[src/rtl/pc_sequencer.sv]
// Program counter / fetch control: steps, jumps, branches or halts on the decoded opcode.
// Latency: next pc registered at each unstalled edge; retire is combinational in the same cycle.
// Backpressure: stall holds pc, count and state and suppresses retire; start is ignored while running.
module pc_sequencer #(
  parameter int              PC_W     = 16,
  parameter logic [PC_W-1:0] START_PC = '0
) (
  input  logic            clk,
  input  logic            rst_n,
  input  logic            start,
  input  logic            stall,
  input  logic [3:0]      opcode,
  input  logic [PC_W-1:0] target,
  input  logic            eq,
  input  logic            lt,
  output logic [PC_W-1:0] pc,
  output logic            running,
  output logic            done,
  output logic            fault,
  output logic            retire,
  output logic [PC_W-1:0] instr_count
);

  localparam logic [1:0] ST_IDLE   = 2'd0;
  localparam logic [1:0] ST_RUN    = 2'd1;
  localparam logic [1:0] ST_HALTED = 2'd2;

  localparam logic [3:0] OP_JMP  = 4'b0010;
  localparam logic [3:0] OP_BNE  = 4'b1010;
  localparam logic [3:0] OP_BEQ  = 4'b1011;
  localparam logic [3:0] OP_BLT  = 4'b1100;
  localparam logic [3:0] OP_HALT = 4'b1110;

  localparam logic [PC_W-1:0] ALL_ONES = '1;

  logic [1:0]      state_q, state_n;
  logic [PC_W-1:0] pc_q, pc_n;
  logic [PC_W-1:0] cnt_q, cnt_n;
  logic            fault_q, fault_n;
  logic            take_target;

  // Redirect decision: jumps always, branches on the ALU compare flags.
  always_comb begin
    take_target = 1'b0;
    case (opcode)
      OP_JMP:  take_target = 1'b1;
      OP_BNE:  take_target = ~eq;
      OP_BEQ:  take_target = eq;
      OP_BLT:  take_target = lt;
      default: take_target = 1'b0;
    endcase
  end

  // Next-state, next-pc, retire counter and wrap fault.
  always_comb begin
    state_n = state_q;
    pc_n    = pc_q;
    cnt_n   = cnt_q;
    fault_n = fault_q;
    case (state_q)
      ST_IDLE, ST_HALTED: begin
        if (start) begin
          state_n = ST_RUN;
          pc_n    = START_PC;
          cnt_n   = '0;
          fault_n = 1'b0;
        end
      end
      ST_RUN: begin
        if (!stall) begin
          // Every unstalled instruction retires, HALT and the wrapping one included.
          if (cnt_q != ALL_ONES) cnt_n = cnt_q + 1'b1;
          if (opcode == OP_HALT) begin
            state_n = ST_HALTED;
          end else if (take_target) begin
            pc_n = target;
          end else if (pc_q == ALL_ONES) begin
            // Sequential fall-off past the top of the address space: stop with pc parked.
            fault_n = 1'b1;
            state_n = ST_HALTED;
          end else begin
            pc_n = pc_q + 1'b1;
          end
        end
      end
      default: state_n = ST_IDLE;
    endcase
  end

  // Architectural registers with asynchronous reset.
  always_ff @(posedge clk or negedge rst_n) begin
    if (!rst_n) begin
      state_q <= ST_IDLE;
      pc_q    <= START_PC;
      cnt_q   <= '0;
      fault_q <= 1'b0;
    end else begin
      state_q <= state_n;
      pc_q    <= pc_n;
      cnt_q   <= cnt_n;
      fault_q <= fault_n;
    end
  end

  assign pc          = pc_q;
  assign running     = (state_q == ST_RUN);
  assign done        = (state_q == ST_HALTED);
  assign fault       = fault_q;
  assign retire      = running & ~stall;
  assign instr_count = cnt_q;

endmodule

[config.mk]
export PLATFORM = ihp-sg13g2
export DESIGN_NAME = pc_sequencer
export DESIGN_NICKNAME = d
export VERILOG_FILES = /design/src/rtl/pc_sequencer.sv
export SDC_FILE = /design/constraint.sdc
export NUM_CORES = 1
export LEC_CHECK = 0
export BUFFER_PORTS_ARGS = -buffer_cell sg13g2_buf_2
export CAP_MARGIN = 20
export CORE_MARGIN = 30
export CORE_UTILIZATION = 25
export CTS_BUF_LIST = sg13g2_buf_4 sg13g2_buf_8
export DETAILED_ROUTE_END_ITERATION = 16
export SYNTH_ARGS = -nofsm -noshare
export SYNTH_HDL_FRONTEND = slang
export SYNTH_SLANG_ARGS = --single-unit
[constraint.sdc]
create_clock -name clk -period 1.6 [get_ports clk]
set_clock_uncertainty 0.1 [all_clocks]
set_input_delay 0.16 -clock clk [delete_from_list [all_inputs] [get_ports clk]]
set_output_delay 0.16 -clock clk [all_outputs]
set_load 0.02 [all_outputs]
# After elaboration in Yosys (flattened, before gate mapping)
# Index checks and enable logic that the tools add are counted.
dict set report classes {
  addsub 2
  n_mul 0
  n_div 0
  magnitude_cmp 0
  n_eq_ne 18
  n_shift 0
  muxes 22
  bitwise_logic 3
  reduce_logical 7
}
# operator n
set ops {}
lappend ops {{16-bit 2-to-1 mux} 7}
lappend ops {{16-bit one-hot mux with 2 select lines} 2}
lappend ops {{16-bit by 1-bit adder with 16-bit output (second input constant)} 2}
lappend ops {{16-bit == test (second input constant)} 1}
lappend ops {{4-bit == test (second input constant)} 4}
lappend ops {{16-bit != test (second input constant)} 1}
lappend ops {{2-bit 2-to-1 mux} 5}
lappend ops {{2-bit != test (second input constant)} 4}
lappend ops {{4-bit AND reduction} 2}
lappend ops {{6-bit AND reduction} 1}
lappend ops {{1-bit 2-to-1 mux} 5}
lappend ops {{5-bit AND reduction} 1}
lappend ops {{4-bit by 2-bit == test with 1-bit output (second input constant)} 1}
lappend ops {{2-bit by 1-bit != test with 1-bit output (second input constant)} 2}
lappend ops {{1-bit one-hot mux with 4 select lines} 1}
lappend ops {{2-bit one-hot mux with 2 select lines} 1}
lappend ops {{3-bit by 1-bit != test with 1-bit output (second input constant)} 1}
lappend ops {{3-bit by 2-bit != test with 1-bit output (second input constant)} 1}
lappend ops {{3-bit != test (second input constant)} 1}
lappend ops {{2-bit by 1-bit == test with 1-bit output (second input constant)} 1}
lappend ops {{2-bit == test (second input constant)} 1}
lappend ops {{2-bit logical NOT} 1}
lappend ops {{1-bit inverter} 2}
lappend ops {{1-bit one-hot mux with 2 select lines} 1}
lappend ops {{other kinds (3)} 3}
dict set report totals {
  ff_bits 35
  latch_bits 0
  mem_bits_rw 0
  romBits 0
  in_bits 26
  out_inout_bits 36
  word_cells 56
  n_memories 0
}

# Longest topological paths before layout
dict set report logic_depth {
  depth_word 6
  depth_mapped 9
  depth_no_buf 8
}

# Worst setup path before layout
# OpenSTA, ideal clock, no wires.
dict set report synth_path {
  path_kind {register to register}
  startpoint {reg pc_q[2] (netlist: pc[2])}
  endpoint {reg pc_q[0] (netlist: pc[0])}
  setup_ns 0.128
  arrival_ns 1.205
  required_ns 1.372
  slack_ns 0.167
  path_stages_with_launch 7
  n_path_buf 0
  synth_period_minus_slack_ns 1.433
  cell_sequence {dfrbpq_1 nand4_1 nor4_2 nand2b_2 o21ai_1 a21oi_1 o21ai_1}
}
dict set report synth_between {
  elab_chain_cells 3
}
# item line_no
set synth_lines {}
lappend synth_lines {{start: declaration} 37} ;# logic [PC_W-1:0] pc_q, pc_n;
lappend synth_lines {{start signal: assignment} 99} ;# pc_q <= pc_n;
lappend synth_lines {{16-bit == test} 77} ;# end else if (pc_q == ALL_ONES) begin
lappend synth_lines {{3-bit != test (no source line)} n/a}
lappend synth_lines {{5-bit AND reduction (no source line)} n/a}
# No other way between the ends.
# A chain may end at the register's enable or synchronous reset.

# Final worst setup path
dict set report layout_path {
  startpoint {in start}
  endpoint {reg cnt_q[10] (netlist: instr_count[10])}
}
dict set report layout_between {
  elab_chain_cells 2
}
# item line_no
set layout_lines {}
lappend layout_lines {{start: declaration} 10} ;# input logic start,
lappend layout_lines {{2-bit != test (no source line)} n/a}
lappend layout_lines {{4-bit AND reduction (no source line)} n/a}
lappend layout_lines {{end signal: assignment} 100} ;# cnt_q <= cnt_n;
lappend layout_lines {{end: declaration} 38} ;# logic [PC_W-1:0] cnt_q, cnt_n;
# No other way between the ends.

==> qor.csv <==
stage,metric,value,unit
clock_tree,CTS tree,built,
min_path,HP Class,primary input to register,
synth,"Net Count, Synth",291,
detailed_routing,post-route ant nets,0,
synth,simple-gate portion of the synthesized area,28.4,%
clock_tree,later-pin clock latency in the skew report,0.23,ns
sta,max_slew headroom,87.4,%
synth,syn avg cell area,14.6,sq um
synth,Synth Flop Type,dfrbpq_1,
floorplan,die height,184,microns
power_and_ir_drop,Pwr per Cell Area,592,nW/um^2
cells_and_area,FILL cells,1050,
sta,Final min period,1.46,ns
worst_setup_path,Critical Path RT,1.61,ns
worst_setup_path,Worst Path Max Fanout,4,
power_and_ir_drop,P_sw,862,uW
power_and_ir_drop,Switching Fraction,30.8,%
worst_setup_path,"Largest stage delay, worst path",0.37,ns
cells_and_area,flip-flop and latch area,1710,sq um
sta,max-fanout violation count,0,
sta,FMAX,684,MHz
detailed_routing,First DRT Iteration DRCs,133,
power_and_ir_drop,Combinational Power Share,29.1,%
sta,crit share post-route,91.3,%
synth,synth unique cells,30,
worst_setup_path,startpoint types,primary input,
synth,Compound-Gate Fraction of Synth Area,17.3,%
cells_and_area,Final nets,382,
clock_tree,H-Tree Depth,3,
synth,Synth Warn #,1,
status,run status,finished clean,
clock_tree,clock-pin slew on the worst setup and hold paths,0.04,ns
synth,Post-Synthesis Cell Area,3860,sq um
floorplan,FP Rows,32,
worst_setup_path,Crit-path slowest cell,dlygate4sd3_1,
power_and_ir_drop,sequential share of power,55.3,%
synth,Area contributors post-synth,"dfrbpq_1 44%, nor2_1 5.8%, o21ai_1 5.6%, nand3_1 5.2%, a21oi_1 3.8%",
worst_setup_path,critical path type,primary input to register,
global_routing,GR Util All Layers,4.10,%
cells_and_area,antenna cells,0,
synth,XOR/XNOR Fraction of Synth Area,4.14,%
clock_tree,clk buf depth,2,
clock_tree,clock buffer count from CTS,9,
clock_tree,Root Buffer,buf_4,
power_and_ir_drop,total power,2800,uW
synth,"count leader, synth",dfrbpq_1,
power_and_ir_drop,Peak VDD IR,5710,uV
sta,Pins Over Slew Limit,0,
detailed_routing,DRC errors left,0,
floorplan,Die W,184,microns
worst_setup_path,Worst setup EP type,register,
cells_and_area,fraction of layout cells with a size suffix above 1,22.0,%
synth,Yosys top cell area share,44.5,%
power_and_ir_drop,internal power,1940,uW
floorplan,die area,33900,sq um
sta,worst slew pin tran,0.317,ns
synth,leading area contributor after synthesis,dfrbpq_1,
sta,Final Hold Viols,0,
detailed_routing,vias per inst,6.10,
cells_and_area,final core occ,31.6,%
job,number of max-cap violations,0,
synth,Synth Register Bits,35,
placement,gpl congestion,0.520,
synth,cell count after synthesis,265,
floorplan,# Taps,0,
detailed_routing,Vias,2190,
floorplan,number of I/O pins,62,
sta,Final setup viols,0,
synth,most frequent cells after synthesis,"35 x dfrbpq_1, 31 x nor2_1, 24 x o21ai_1",
cells_and_area,Area Growth Syn to Fin,22.5,%
floorplan,Initial Util,25.8,%
worst_setup_path,worst path arrival time,1.47,ns
placement,PortBufs,61,
global_routing,pin count of the biggest net entering global routing,9,
detailed_routing,DRT Pass-1 Iters,4,
clock_tree,clk sinks,35,
power_and_ir_drop,Pleak,0.649,uW
detailed_routing,DRT Wirelength,10300,microns
synth,main combinational cell family by area after synthesis,simple AND/OR/NAND/NOR gates,
synth,sequential element share of the synthesized area,44.5,%
global_routing,global-route wire length before repair,15300,microns
global_routing,initial antenna violation count,0,
detailed_routing,post-DR wirelength/cell,28.8,microns
floorplan,core area,15000,sq um
power_and_ir_drop,clock power share,15.6,%
global_routing,vias in the first global route,2183,
worst_setup_path,crit-path cells,dlygate4sd3_1 > buf_2 > nand2b_1 > a221oi_1 > nand4_1 > xor2_1 > nor2_1,
global_routing,global route overflow,0,
synth,mux share of post-synthesis cell area,0.470,%
placement,DP Wirelength,8480,microns
cells_and_area,Multi-input gate area,1950,sq um
-- metrics by stage --
| step | instance area [sq um] | std cells | worst slack (ns) | hold WS (ns) | TNS, ns |
|---|---|---|---|---|---|
| CTS | 4660 | 354 | 0.0630 | 0.00268 | 0 |
| global placement | 4510 | 340 | 0.147 | 0.187 | 0 |
| floorplan | 3860 | 265 | 0.167 | 0.157 | 0 |
| global route | 4730 | 359 | -0.0121 | 0.000284 | -0.0121 |
| detailed placement | 4510 | 340 | 0.0977 | 0.192 | 0 |
| finish | 4730 | 359 | 0.138 | 0.0252 | 0 |
-- timing repair --
action,in CTS,in global routing
resized for setup,0,1
setup buffers,0,3
endpoints found under the setup margin,0,7
hold buffers,0,2
endpoints found under the hold margin,0,2
-- layer usage --
metal / routed length (microns) / vias up / GRT usage [%] / part of all wire (%)
Metal1: - / 1147 / - / -
Metal2: 5420 / 1000 / 10.0 / 52
Metal3: 4680 / 41 / 6.73 / 45
Metal4: 208 / 2 / 0 / 2.0
Metal5: 18 / - / 0 / 0.17
-- cells in the final DEF (no fill, tap or decap), drive strengths merged, types with 4 or more instances in the layout --
cell,n
buf,95
dfrbpq,35
nor2,32
inv,26
o21ai,24
nand3,22
nand2,19
a21oi,16
nor3,15
and2,11
a22oi,10
a221oi,10
xnor2,8
nand4,6
nand2b,6
nor2b,5
a21o,4
-- critical path, delay by kind of cell --
family	cells	cell delay [ns]
AND/OR/NAND/NOR	3	0.39
XOR/XNOR	1	0.13
AO/OA/AOI/OAI	1	0.34
buffers and inverters	2	0.46
-- worst paths after layout --
check                                        from                     endpoint  slack (ns)  depth (start not counted)
setup reg to reg           state_q[0]$_DFFE_PN0P_  instr_count[10]$_DFFE_PN0P_        0.15                          7
hold / removal                         target[10]           pc[10]$_DFFE_PN0P_        0.03                          3
hold reg to reg                 fault$_DFFE_PN0P_            fault$_DFFE_PN0P_        0.20                          2
setup / recovery                            start  instr_count[10]$_DFFE_PN0P_        0.14                          7
min in group asynchronous                   rst_n           pc[15]$_DFFE_PN0P_        0.07                          1
max in group asynchronous                   rst_n   instr_count[6]$_DFFE_PN0P_        0.94                          3
-- power by group through the flow --
stage / sequential (uW) / combinational (uW) / clock, uW
5_1_grt: 1570 / 917 / 484
6_report: 1550 / 814 / 436
3_5_place_dp: 1560 / 823 / 0
2_1_floorplan: 1630 / 413 / 0
4_1_cts: 1550 / 827 / 449
3_3_place_gp: 1550 / 810 / 0
-- state kept, by name, summed over array words and instances, names as in the netlist --
| name | flops |
|---|---|
| fault | 1 |
| state_q | 2 |
| instr_count | 16 |
| pc | 16 |
-- cell type report --
class	count	share of cell area, %
sequential	35	36.3
clock inverter	5	0.576
inverter	21	2.50
multi-input combinational	201	41.2
timing repair buffer	88	16.7
clock buffer	9	2.76
-- cell families (layout without fill, tap and decap cells) --
| group | Yosys count | count (layout) |
|---|---|---|
| buffers and inverters | 29 | 123 |
| multiplexers | 1 | 1 |
| XOR/XNOR | 11 | 11 |
| AO/OA/AOI/OAI | 64 | 64 |
| flip-flops | 35 | 35 |
| AND/OR/NAND/NOR | 125 | 125 |
No activity file was read; power rests on OpenSTA's default activity.
